**config.mk**
```make
export PLATFORM = ihp-sg13g2
export DESIGN_NAME = dmem_arbiter
export DESIGN_NICKNAME = d
export VERILOG_FILES = /design/src/rtl/dmem_arbiter.sv
export SDC_FILE = /design/constraint.sdc
export NUM_CORES = 1
export LEC_CHECK = 0
export BUFFER_PORTS_ARGS = -buffer_cell sg13g2_buf_2
export CORE_ASPECT_RATIO = 0.7
export CORE_MARGIN = 22
export CORE_UTILIZATION = 43
export CTS_CLUSTER_DIAMETER = 30
export DETAILED_ROUTE_END_ITERATION = 16
export PLACE_DENSITY = 0.78
export SLEW_MARGIN = 25
export SYNTH_ARGS = -nofsm -noshare
export SYNTH_HDL_FRONTEND = slang
export SYNTH_SLANG_ARGS = --single-unit
```
**constraint.sdc**
```tcl
create_clock -name clk -period 1.05 [get_ports clk]
set_clock_uncertainty 0.2 [all_clocks]
set_input_delay 0 -clock clk [delete_from_list [all_inputs] [get_ports clk]]
set_output_delay 0 -clock clk [all_outputs]
set_load 0.05 [all_outputs]
```
**src/rtl/dmem_arbiter.sv**
```systemverilog
// dmem_arbiter: two-port valid/ready arbiter sequencing one doubleword access at a time into a single-ported data memory.
// Define DMEM_ARB_ROUND_ROBIN_EN for round-robin arbitration; fixed priority (port 0 wins) otherwise.
module dmem_arbiter #(
    parameter int DATA_WIDTH = 64,
    parameter int ADDR_WIDTH = 6
) (
    input  logic                  clk,
    input  logic                  rst_n,
    input  logic                  p0_req_valid,
    output logic                  p0_req_ready,
    input  logic                  p0_req_write,
    input  logic [ADDR_WIDTH-1:0] p0_req_addr,
    input  logic [DATA_WIDTH-1:0] p0_req_wdata,
    output logic                  p0_rsp_valid,
    input  logic                  p0_rsp_ready,
    output logic [DATA_WIDTH-1:0] p0_rsp_rdata,
    output logic                  p0_rsp_err,
    input  logic                  p1_req_valid,
    output logic                  p1_req_ready,
    input  logic                  p1_req_write,
    input  logic [ADDR_WIDTH-1:0] p1_req_addr,
    input  logic [DATA_WIDTH-1:0] p1_req_wdata,
    output logic                  p1_rsp_valid,
    input  logic                  p1_rsp_ready,
    output logic [DATA_WIDTH-1:0] p1_rsp_rdata,
    output logic                  p1_rsp_err,
    output logic                  mem_write,
    output logic                  mem_read,
    output logic [ADDR_WIDTH-1:0] mem_addr,
    output logic [DATA_WIDTH-1:0] mem_wdata,
    input  logic [DATA_WIDTH-1:0] mem_rdata
);
    localparam int ALIGN_BITS = $clog2(DATA_WIDTH / 8);

    typedef enum logic [1:0] {IDLE, ACCESS, RESP} state_t;

    state_t                state, state_nxt;
    logic                  owner, wr, err, win, any_valid, req_hs, rsp_hs, misaligned;
    logic [ADDR_WIDTH-1:0] addr, sel_addr;
    logic [DATA_WIDTH-1:0] wdata, rdata, sel_wdata;

`ifdef DMEM_ARB_ROUND_ROBIN_EN
    logic last_grant;
    assign win = (p0_req_valid & p1_req_valid) ? ~last_grant : p1_req_valid;
`else
    assign win = ~p0_req_valid;
`endif

    // ready is gated by rst_n so both ports see ready=0 while reset is held
    assign any_valid    = p0_req_valid | p1_req_valid;
    assign p0_req_ready = rst_n & (state == IDLE) & any_valid & ~win;
    assign p1_req_ready = rst_n & (state == IDLE) & any_valid & win;
    assign req_hs       = p0_req_ready | p1_req_ready;
    assign sel_addr     = win ? p1_req_addr : p0_req_addr;
    assign sel_wdata    = win ? p1_req_wdata : p0_req_wdata;
    assign misaligned   = |sel_addr[ALIGN_BITS-1:0];
    assign rsp_hs       = owner ? p1_rsp_ready : p0_rsp_ready;
    assign mem_addr     = addr;
    assign mem_wdata    = wdata;
    assign p0_rsp_rdata = p0_rsp_valid ? rdata : '0;
    assign p1_rsp_rdata = p1_rsp_valid ? rdata : '0;
    assign p0_rsp_err   = p0_rsp_valid & err;
    assign p1_rsp_err   = p1_rsp_valid & err;

    always_comb begin
        state_nxt    = state;
        mem_read     = 1'b0;
        mem_write    = 1'b0;
        p0_rsp_valid = 1'b0;
        p1_rsp_valid = 1'b0;
        case (state)
            IDLE: if (req_hs) state_nxt = misaligned ? RESP : ACCESS;
            ACCESS: begin
                state_nxt = RESP;
                mem_read  = ~wr;
                mem_write = wr;
            end
            RESP: begin
                p0_rsp_valid = ~owner;
                p1_rsp_valid = owner;
                if (rsp_hs) state_nxt = IDLE;
            end
            default: state_nxt = IDLE;
        endcase
    end

    always_ff @(posedge clk or negedge rst_n) begin
        if (!rst_n) begin
            state <= IDLE;
            owner <= 1'b0;
            wr    <= 1'b0;
            err   <= 1'b0;
            addr  <= '0;
            wdata <= '0;
            rdata <= '0;
`ifdef DMEM_ARB_ROUND_ROBIN_EN
            last_grant <= 1'b1;
`endif
        end else begin
            state <= state_nxt;
            if (req_hs) begin
                owner <= win;
                wr    <= win ? p1_req_write : p0_req_write;
                addr  <= sel_addr;
                wdata <= sel_wdata;
                rdata <= '0;
                err   <= misaligned;
`ifdef DMEM_ARB_ROUND_ROBIN_EN
                last_grant <= win;
`endif
            end
            if (state == ACCESS && !wr) rdata <= mem_rdata;
        end
    end
endmodule

```
## After elaboration in Yosys (flattened, before gate mapping)

Cells that the tools add are included.

- Register bits: 139
- Bits in latches: 0
- Memory bits (writable): 0
- Bits in read-only memories: 0
- Input bits: 212
- Memories kept: 0

- Add/subtract/negate cells: 0
- Multipliers: 0
- Div/mod/pow operators: 0
- Order comparisons: 0
- Eq/ne operators: 4
- Shift-type cells: 0
- Mux-type cells: 16
- Bitwise logic cells: 11
- Reductions and logical operators: 6

Operator list:

| operator | count |
|---|---|
| two-way mux 64 bit | 5 |
| bitwise AND 1 bit | 6 |
| two-way mux 1 bit | 6 |
| two-way mux 2 bit | 3 |
| two-way mux 6 bit | 1 |
| case mux 2 bit (3 select lines) | 1 |
| inequality test 2 bit (second input constant) | 2 |
| NOT 1 bit | 3 |
| OR reduction 3 bit | 1 |
| equality test 2 x 1 -> 1 bit (second input constant) | 1 |
| equality test 2 bit (second input constant) | 1 |
| logical NOT 2 bit | 1 |
| OR 1 bit | 2 |
| AND reduction 2 bit | 1 |
| nonzero test 2 bit | 1 |
| logical AND 1 bit | 1 |
| logical NOT 1 bit | 1 |

## Logic depth before layout (Yosys ltp)

Gate-level depths: netlist of run 1.

- Word-level depth: 7
- Gate-level depth with buffers: 7
- Gate-level depth less buffers: 3

## Worst setup path after synthesis of run 1

OpenSTA, ideal clock, no wires.

- Kind: reg2out
- From: register state[1]
- To: output port p0_rsp_rdata[54]
- Arrival: 0.966 ns
- Data required time: 0.850 ns
- Path slack: -0.116 ns
- Stages on the path, launching flop included: 5
- Path buffers: 1
- Cell sequence: dfrbpq_1 -> nand2b_1 -> nor2_2 -> buf_1 -> and2_1

- Cells in the longest elaborated chain, start to end: 3

Ends and longest elaborated chain:

| element | line | RTL |
|---|---|---|
| from (decl) | 37 | `state_t state, state_nxt;` |
| from (signal assigned) | 100 | `state <= state_nxt;` |
| equality test 2 bit | 71 | `case (state)` |
| two-way mux 1 bit | 71 |  |
| net p0_rsp_valid | 14 | `output logic p0_rsp_valid,` |
| two-way mux 64 bit | 60 | `assign p0_rsp_rdata = p0_rsp_valid ? rdata : '0;` |
| to (decl) | 16 | `output logic [DATA_WIDTH-1:0] p0_rsp_rdata,` |

The timed path passes the listed nets, and every way through them passes these cells.

## Worst setup path in the final report of run 1

- From: register state[0]
- To: register rdata[59]

- Cells in the longest elaborated chain, start to end: 6

Ends and longest elaborated chain:

| element | line | RTL |
|---|---|---|
| logical NOT 2 bit | 51, 52 |  |
| bitwise AND 1 bit (2 in a row) | 51, 52 |  |
| bitwise AND 1 bit, on equally long branches | 51, 52 |  |
| OR 1 bit | 53 | `assign req_hs = p0_req_ready \| p1_req_ready;` |
| nonzero test 2 bit (no source line) | - |  |
| to (signal assigned) | 112 | `if (state == ACCESS && !wr) rdata <= mem_rdata;` |
| to (decl) | 40 | `logic [DATA_WIDTH-1:0] wdata, rdata, sel_wdata;` |

Parallel ways exist; a longest one is shown, timed or not.
A chain may end at the register's enable or synchronous reset.

==> results of run 1 <==
==> cell usage in the layout (no fill, tap or decap), types with 2 or more instances in the layout <==
cell	netlist	layout
and2_1	130	15
and2_2	0	115
buf_1	30	62
buf_16	1	55
buf_2	22	318
buf_4	3	28
buf_8	13	205
dfrbpq_1	139	137
dfrbpq_2	0	2
dlygate4sd3_1	0	268
inv_1	3	14
mux2_1	145	145
nand2b_2	0	2
nand3_1	64	64
nor2_1	7	2
nor2_2	2	7
o21ai_1	130	130
==> per-stage QoR <==
step | util | hold slack, ps | setup slack, ps | instances
floorplan | - | -103 | -44.7 | 698
global placement | 0.619 | -29.8 | -96.9 | 1209
detailed placement | 0.620 | -27.8 | -292 | 1211
CTS | 0.911 | -273 | -450 | 1554
global route | 0.936 | 9.28 | -573 | 1577
finish | 0.936 | 21.4 | -545 | 1577
==> sequential cells by signal, indices dropped and copies added (netlist names) <==
register / cells
owner: 1
state: 2
wr: 1
err: 1
mem_addr: 6
rdata: 64
mem_wdata: 64
==> worst max-delay path, delay by kind of cell, from the launching register on <==
kind | cells | cell delay [ps]
buf+inv | 8 | 660
simple gates | 2 | 260
flops | 1 | 190
compound gates | 1 | 130
==> logic make-up after synthesis <==
logic type             after synthesis  share of synthesized area
AOI/OAI and AO/OA                  132                     0.0898
muxes                              145                      0.197
buffers and inverters               72                     0.0620
and+or+nand+nor                    210                      0.143
DFF                                139                      0.509
==> how the worst max path moves through the flow <==
stage                                     from                         to  slack (ps)
after global placement    state[0]$_DFFE_PN0P_      rdata[12]$_DFFE_PN0P_        -100
after global routing      state[0]$_DFFE_PN0P_      rdata[32]$_DFFE_PN0P_        -570
final                     state[0]$_DFFE_PN0P_      rdata[59]$_DFFE_PN0P_        -550
after floorplan           state[1]$_DFFE_PN0P_                   mem_read         -40
after CTS                 state[0]$_DFFE_PN0P_           p0_rsp_rdata[11]        -450
after detailed placement          p0_req_valid  mem_wdata[34]$_DFFE_PN0P_        -290
==> what timing repair did <==
action / 4_1_cts / 5_1_grt
gates resized for setup: 342 / 80
setup endpoints to repair: 268 / 336
hold endpoints to repair: 149 / 10
hold buffers: 260 / 9
setup buffers: 23 / 19
pin swaps: 21 / 30
==> area by class of cell <==
class | instances | area (µm²) | area share
multi-input combinational | 487 | 5980 | 0.211
timing repair buffer | 888 | 14000 | 0.493
sequential | 139 | 6810 | 0.240
inverter | 3 | 16.3 | 0.000576
clock inverter | 11 | 59.9 | 0.00211
clock buffer | 49 | 1500 | 0.0531
==> where the power goes <==
part           internal [µW]  switching (µW)  total (µW)
clock                   4550            2340        6890
sequential              8990             740        9730
combinational           4680            5280        9960
total                  18200            8360       26600
==> routing by layer <==
metal / global-route usage / vias up / wire length [µm]
Metal1: - / 4297 / -
Metal2: 0.474 / 5508 / 36100
Metal3: 0.228 / 1164 / 27300
Metal4: 0.0345 / 46 / 11700
Metal5: 0 / - / 381
==> qor.yml, run 1 <==
rr_startpoint: "state[0]$_DFFE_PN0P_"
io_pins: 418
dp_hpwl_mm: 33.3
layout.nets: 1780
ys_top_cells_by_area: "dfrbpq_1 51%, mux2_1 20%, and2_1 8.8%, o21ai_1 8.8%, nand3_1 4.3%"
synth_area_per_cell_um2: 19.2
endpoint_kind: "flip-flop"
slowest_stage: "dfrbpq_2"
core_area_um2: 30300
ff2ff_setup_slack_ps: -550
post_drt_wl_per_cell_um: 47.8
place_area_um2: 18800
period_share: 1.52
worst_slew_pin_slew_ps: 257
whs_path_depth: 6
gp_congestion: 0.640
grt_max_degree: 17
synth_top_area_frac: 0.509
relSlewSlack: 0.897
routed_wl_mm: 75.4
synth_nets: 910
power_leakage_uw: 0.628
vias: 11000
yosysWarnings: 1
antenna_found_initial: 0
grt_pass1_vias: 10100
ys_seq_area_frac: 0.509
cts_htree_levels: 5
cts_buffers: 49
die-area_um2: 48800
clock-root-buffer: "buf_8"
synth_top_area_cell: "dfrbpq_1"
num_rows: 38
layout-drive-gt1-share: 0.465
grt_pass1_wl_mm: 92.6
period_minus_slack_ps: 1600
overflow: 0
cpMostUsedCell: "buf_8"
postSynthCellCount: 698
slew_violations: 0
initial_utilization: 0.442
taps: 0
nFillCells: 493
dr.pass1.iters: 7
setup.worst_path.class: "reg -> reg"
max_cap_violations: 0
rr_endpoint: "rdata[59]$_DFFE_PN0P_"
finalHoldViolations: 0
setup_tns_ps: -97220
fmax_mhz: 627
pwr_density_cell_nw_per_um2: 938
crit_path_max_fanout: 8
post_drt_via_cell_ratio: 6.98
drtIter0Drc: 1376
worstPathCellList: "buf_2, buf_8, buf_2, buf_1, buf_1, nor2b_2, buf_8, buf_16, buf_8, nand3_1, o21ai_1"
min_from: "rst_n"
critPathLaunchType: "flip-flop"
area_growth_pct: 112
rsz0062_at_grt: "yes"
violations: "fanout limit, setup timing"
setup_ws_ps: -545
die_w_um: 255
grtUsageTotal: 0.176
cts_tree: "done"
hold_end: "mem_wdata[58]$_DFFE_PN0P_"
ir_worst_vdd_mv: 20.0
clkTransAtPathRegs_ps: 30
clock_sinks: 139
synth_ff_type: "dfrbpq_1"
power_uw: 26600
n_antenna_cell: 0
syn_area_um2: 13400
drv_fanout: 1
synth.most_common_cell: "mux2_1"
setup_violations: 282
ys_top_cells_by_count: "145 x mux2_1, 139 x dfrbpq_1, 130 x and2_1, 130 x o21ai_1, 64 x nand3_1"
hp-class: "in -> reg"
ctsLongestPathBuffers: 3
cp.arrival_ps: 1600
ys_ff_latch: 139
post-route-cell-area_um2: 28300
clock_latency_ps: 370
outcome: "complete, but fails checks"
r2r_cells: 11
drcViolationCount: 0
die_h_um: 192
crit_required_ps: 1060
io_buffer_count: 417
critical_path.max_stage_delay_ps: 190
drtAntennaViolNets: 0
ys_types: 20
Note: power is estimated with default switching activity, not from simulation.
==> inputs of run 2 (changes only) <==
- RECOVER_POWER: default -> 50
==> qor.yml, run 2 (same netlist as run 1, synthesis figures left out) <==
outcome: "complete, but fails checks"
violations: "fanout limit, setup timing"
mostFrequentLayoutCell: "buf_2"
critical_path.max_stage_delay_ps: 180  # about the same
period_share: 1.51  # -0.0122
setup.worst_path.class: "reg -> reg"
dp_hpwl_mm: 33.3  # unchanged
drtAntennaViolNets: 0  # unchanged
io_buffer_count: 417  # unchanged
power_uw: 26500  # -0.18%
cp.arrival_ps: 1600  # about the same
core_area_um2: 30300  # unchanged
finalHoldViolations: 0  # unchanged
cp_top_family: "buffers and inverters"
critPathLaunchType: "flip-flop"
die-area_um2: 48800  # unchanged
relSlewSlack: 0.899  # +0.00117
clock_latency_ps: 370  # about the same
worst_slew_pin_slew_ps: 254  # -2.93 ps
cts_tree: "done"
setup_tns_ps: -105960  # -8740 ps
post_drt_via_cell_ratio: 6.94  # -0.61%
crit_path_max_fanout: 8  # unchanged
antenna_found_initial: 0  # unchanged
gp_congestion: 0.640  # unchanged
io_pins: 418  # unchanged
path_buf_inv: 8  # unchanged
clock-root-buffer: "buf_8"
hp-class: "in -> reg"
grt_pass1_wl_mm: 92.6  # unchanged
setup_ws_ps: -532  # +12.9 ps
initial_utilization: 0.442  # unchanged
max_cap_violations: 0  # unchanged
taps: 0  # unchanged
num_rows: 38  # unchanged
ir_worst_vdd_mv: 20.0  # -0.21%
slew_violations: 0  # unchanged
vias: 10900  # -0.61%
endpoint_kind: "flip-flop"
n_antenna_cell: 0  # unchanged
ctsLongestPathBuffers: 3  # unchanged
overflow: 0  # unchanged
post_drt_wl_per_cell_um: 47.9  # about the same
drcViolationCount: 0  # unchanged
dr.pass1.iters: 5  # -2
cts_htree_levels: 5  # unchanged
cpMostUsedCell: "buf_8"
drv_fanout: 1  # unchanged
rsz0062_at_grt: "yes"
pwr_density_cell_nw_per_um2: 937  # about the same
ff2ff_setup_slack_ps: -530  # about the same
power_leakage_uw: 0.627  # -0.13%
fmax_mhz: 632  # +0.81%
nFillCells: 504  # +2.2%
routed_wl_mm: 75.5  # about the same
die_w_um: 255  # unchanged
die_h_um: 192  # unchanged
grt_max_degree: 17  # unchanged
slowest_stage: "dfrbpq_2"
crit_required_ps: 1070  # about the same
final_cell_mix: "304 x buf_2, 268 x dlygate4sd3_1, 205 x buf_8"
clkTransAtPathRegs_ps: 30  # about the same
post-route-cell-area_um2: 28300  # -0.12%
drtIter0Drc: 1460  # +6.1%
layout.nets: 1780  # unchanged
place_area_um2: 18800  # unchanged
clock_sinks: 139  # unchanged
grt_pass1_vias: 10100  # unchanged
area_growth_pct: 112
worstPathCellList: "buf_2, buf_8, buf_2, buf_1, buf_1, nor2b_2, buf_8, buf_16, buf_8, nand3_1, o21ai_1"
setup_violations: 357  # +27%
period_minus_slack_ps: 1580  # -12.9 ps
cts_buffers: 49  # unchanged
dp_slack_ps: -292  # unchanged
grtUsageTotal: 0.176  # unchanged
layout-drive-gt1-share: 0.456  # -0.00951
run 2: changes by cell type in the layout (fill, tap and decap cells not counted):
cell,change
buf_2,-14
buf_1,+15
buf_4,-1
run 2: final timing paths:
kind / startpoint / endpoint / depth (start not counted)
setup / recovery: state[0]$_DFFE_PN0P_ / rdata[10]$_DFFE_PN0P_ / 11
hold / removal: mem_rdata[40] / rdata[40]$_DFFE_PN0P_ / 4
setup reg to reg: state[0]$_DFFE_PN0P_ / rdata[10]$_DFFE_PN0P_ / 11
hold reg to reg: mem_wdata[5]$_DFFE_PN0P_ / mem_wdata[5]$_DFFE_PN0P_ / 1
max in group asynchronous: rst_n / rdata[60]$_DFFE_PN0P_ / 6
min in group asynchronous: rst_n / mem_wdata[7]$_DFFE_PN0P_ / 4
run 2: per-layer routing:
layer / routed length, µm / global-route usage / up-vias
Metal2: 36300 / 0.474 / 5483
Metal5: 464 / 0 / -
Metal1: - / - / 4294
Metal3: 27200 / 0.228 / 1123
Metal4: 11500 / 0.0345 / 48
run 2: final cells by class:
cell class	count	area (µm²)	area share
clock inverters	11	59.9	0.00212
clock buffers	49	1500	0.0531
inverters	3	16.3	0.000577
flip-flops and latches	139	6810	0.241
multi-input cells	487	5980	0.211
repair buffers	888	13900	0.492
run 2: where the power goes:
group,internal [µW],switching (µW)
combinational,4630,5280
clock,4550,2330
sequential,8990,742
run 2: worst register-to-register path, stage delays in order (launching register included):
cell      delay, ps
dfrbpq_2        180
buf_2            80
buf_8            70
buf_2            80
buf_1            70
buf_1            70
nor2b_2         110
buf_8           120
buf_16           90
buf_8            80
nand3_1         160
o21ai_1         120
run 2: timing repair:
action | in CTS | in global routing
gates resized for setup | 342 | 80
setup endpoints to repair | 268 | 336
hold buffers | 260 | 9
hold endpoints to repair | 149 | 10
setup buffers | 23 | 19
pin swaps | 21 | 30
run 2: metrics by stage:
step,utilization,hold slack (ps),instances
finish,0.935,20.0,1577
global route,0.935,9.28,1577
CTS,0.911,-273,1554
floorplan,-,-103,698
global placement,0.619,-29.8,1209
detailed placement,0.620,-27.8,1211
==> inputs of run 3 (changes only) <==
--- a/constraint.sdc
+++ b/constraint.sdc
@@ -4,2 +4,2 @@
 set_output_delay 0 -clock clk [all_outputs]
-set_load 0.05 [all_outputs]
+set_load 0.01 [all_outputs]
==> qor.yml, run 3 (same netlist as run 1, synthesis figures left out) <==
cts_htree_levels: 5  # unchanged
grtUsageTotal: 0.167  # -0.00842
rsz0062_at_grt: "yes"
clock_sinks: 139  # unchanged
post_drt_wl_per_cell_um: 46.0  # -3.8%
rr_endpoint: "state[1]$_DFFE_PN0P_"
final_util: 0.899  # -0.0361
outcome: "complete, but fails checks"
num_rows: 38  # unchanged
grtUsagemetal3: 0.222  # -0.00564
io_pins: 418  # unchanged
max_cap_violations: 0  # unchanged
critical_path.max_stage_delay_ps: 180  # about the same
grt_max_degree: 17  # unchanged
cp_top_family: "buffers and inverters"
place_area_um2: 18600  # -0.64%
r2r_cells: 12  # +1
period_minus_slack_ps: 1530  # -49.1 ps
grt_pass1_wl_mm: 88.7  # -4.2%
vias: 10900  # -0.73%
grt_use_metal4: 0.0343  # -0.000273
cp.arrival_ps: 1330  # -270 ps
crit_path_end: "p1_rsp_rdata[18]"
layout-drive-gt1-share: 0.370  # -0.0862
fmax_mhz: 652  # +3.2%
clkTransAtPathRegs_ps: 30  # about the same
nFillCells: 658  # +31%
placed_cells: 1217  # +0.50%
crit_required_ps: 850  # -220 ps
top_usage_layer: "Metal2"
layout.nets: 1788  # +0.45%
io_buffer_count: 417  # unchanged
relSlewSlack: 0.889  # -0.00914
period_share: 1.46  # -0.0467
post_drt_via_cell_ratio: 6.86  # -1.2%
slowest_stage: "dfrbpq_2"
die_h_um: 192  # unchanged
path_buf_inv: 4  # -4
finalHoldViolations: 1  # +1
clock_latency_ps: 370  # about the same
routed_wl_mm: 73.0  # -3.3%
clock-root-buffer: "buf_8"
final_cell_mix: "386 x buf_2, 268 x dlygate4sd3_1, 145 x mux2_1"
cts_buffers: 49  # unchanged
core_area_um2: 30300  # unchanged
cts_tree: "done"
die-area_um2: 48800  # unchanged
drcViolationCount: 0  # unchanged
cp.depth: 7  # -4
final-instance-count-excl-fill: 1585  # +0.51%
antenna_found_initial: 0  # unchanged
die_w_um: 255  # unchanged
gp_congestion: 0.660  # +3.1%
slew_violations: 0  # unchanged
drtAntennaViolNets: 0  # unchanged
dr.pass1.iters: 5  # unchanged
area_growth_pct: 103
cpMostUsedCell: "buf_8"
ir_worst_vdd_mv: 11.8  # -41%
rr_startpoint: "state[0]$_DFFE_PN0P_"
setup.worst_path.class: "reg -> out"
worst_slew_pin_slew_ps: 277  # +22.9 ps
overflow: 0  # unchanged
finalHoldWorstSlack_ps: -43.0  # -63.0 ps
ff2ff_setup_slack_ps: -470  # +60 ps
setup_ws_ps: -483  # +49.1 ps
power_leakage_uw: 0.630  # +0.53%
n_antenna_cell: 0  # unchanged
taps: 0  # unchanged
endpoint_kind: "output pin"
post-route-cell-area_um2: 27200  # -3.9%
metal2_usage: 0.443  # -0.0310
grt_pass1_vias: 9879  # -2.1%
initial_utilization: 0.442  # unchanged
crit_start: "state[0]$_DFFE_PN0P_"
ctsLongestPathBuffers: 3  # unchanged
mostFrequentLayoutCell: "buf_2"
worstPathCellList: "nand2b_2, nor2_2, buf_8, buf_16, buf_8, and2_1, buf_2"
critPathLaunchType: "flip-flop"
drtIter0Drc: 1211  # -17%
drv_fanout: 1  # unchanged
violations: "hold timing, fanout limit, setup timing"
pwr_density_cell_nw_per_um2: 925  # -1.3%
setup_violations: 372  # +4.2%
dp_hpwl_mm: 33.8  # +1.4%
crit_path_max_fanout: 8  # unchanged
hp-class: "in -> reg"
## run 3: cell types whose count changed in the layout (fill, tap and decap cells not counted), sizes merged
cell         before  now
dlygate4sd2       1    0
buf             668  677
## run 3: area by class of cell
cell class | count | area (µm²) | share of cell area
clock inverters | 11 | 59.9 | 0.00220
flip-flops and latches | 139 | 6810 | 0.250
clock buffers | 49 | 1500 | 0.0553
multi-input cells | 487 | 5780 | 0.213
inverters | 3 | 16.3 | 0.000600
repair buffers | 896 | 13000 | 0.479
## run 3: tightest hold or removal path: cells and delay by family
| family | cells | cell delay [ps] |
|---|---|---|
| buffers and inverters | 2 | 180 |
| multiplexers | 1 | 120 |
| AO/OA/AOI/OAI | 1 | 90 |
| AND/OR/NAND/NOR | 1 | 70 |
## run 3: how the worst min path moves through the flow
stage / from / endpoint / cells after the start
2_1_floorplan: rst_n / err$_DFFE_PN0P_ / 0
3_3_place_gp: mem_rdata[21] / rdata[21]$_DFFE_PN0P_ / 3
3_5_place_dp: mem_rdata[27] / rdata[27]$_DFFE_PN0P_ / 3
4_1_cts: p1_req_wdata[62] / mem_wdata[62]$_DFFE_PN0P_ / 3
5_1_grt: rst_n / err$_DFFE_PN0P_ / 5
6_report: rst_n / err$_DFFE_PN0P_ / 5
## run 3: through the flow
stage                     total power [µW]  setup WS [ps]  TNS, ps  hold slack (ps)
after CTS                            23300           -453   -77140             -258
after floorplan                      11800          -43.2     -863             -103
after detailed placement             14800           -158   -23390            -27.0
after global routing                 25700           -549  -125570            -50.7
final                                25200           -483  -109750            -43.0
after global placement               14700           -130   -16180            -31.4
## run 3: routing by layer
metal / wire length [µm] / share of wire / vias to the layer above
Metal1: - / - / 4318
Metal2: 35600 / 0.49 / 5375
Metal3: 26400 / 0.36 / 1126
Metal4: 10700 / 0.15 / 49
Metal5: 271 / 0.0037 / -
## run 3: power breakdown
part	internal [µW]	switching (µW)
sequential	8990	707
clock	4550	2320
combinational	5060	3540
total	18600	6560
## run 3: repair_timing
item	4_1_cts	5_1_grt
hold buffers	262	6
endpoints found under the hold margin	182	9
setup endpoints to repair	266	347
gates resized for setup	131	80
setup buffers	33	13
pin swaps	82	27
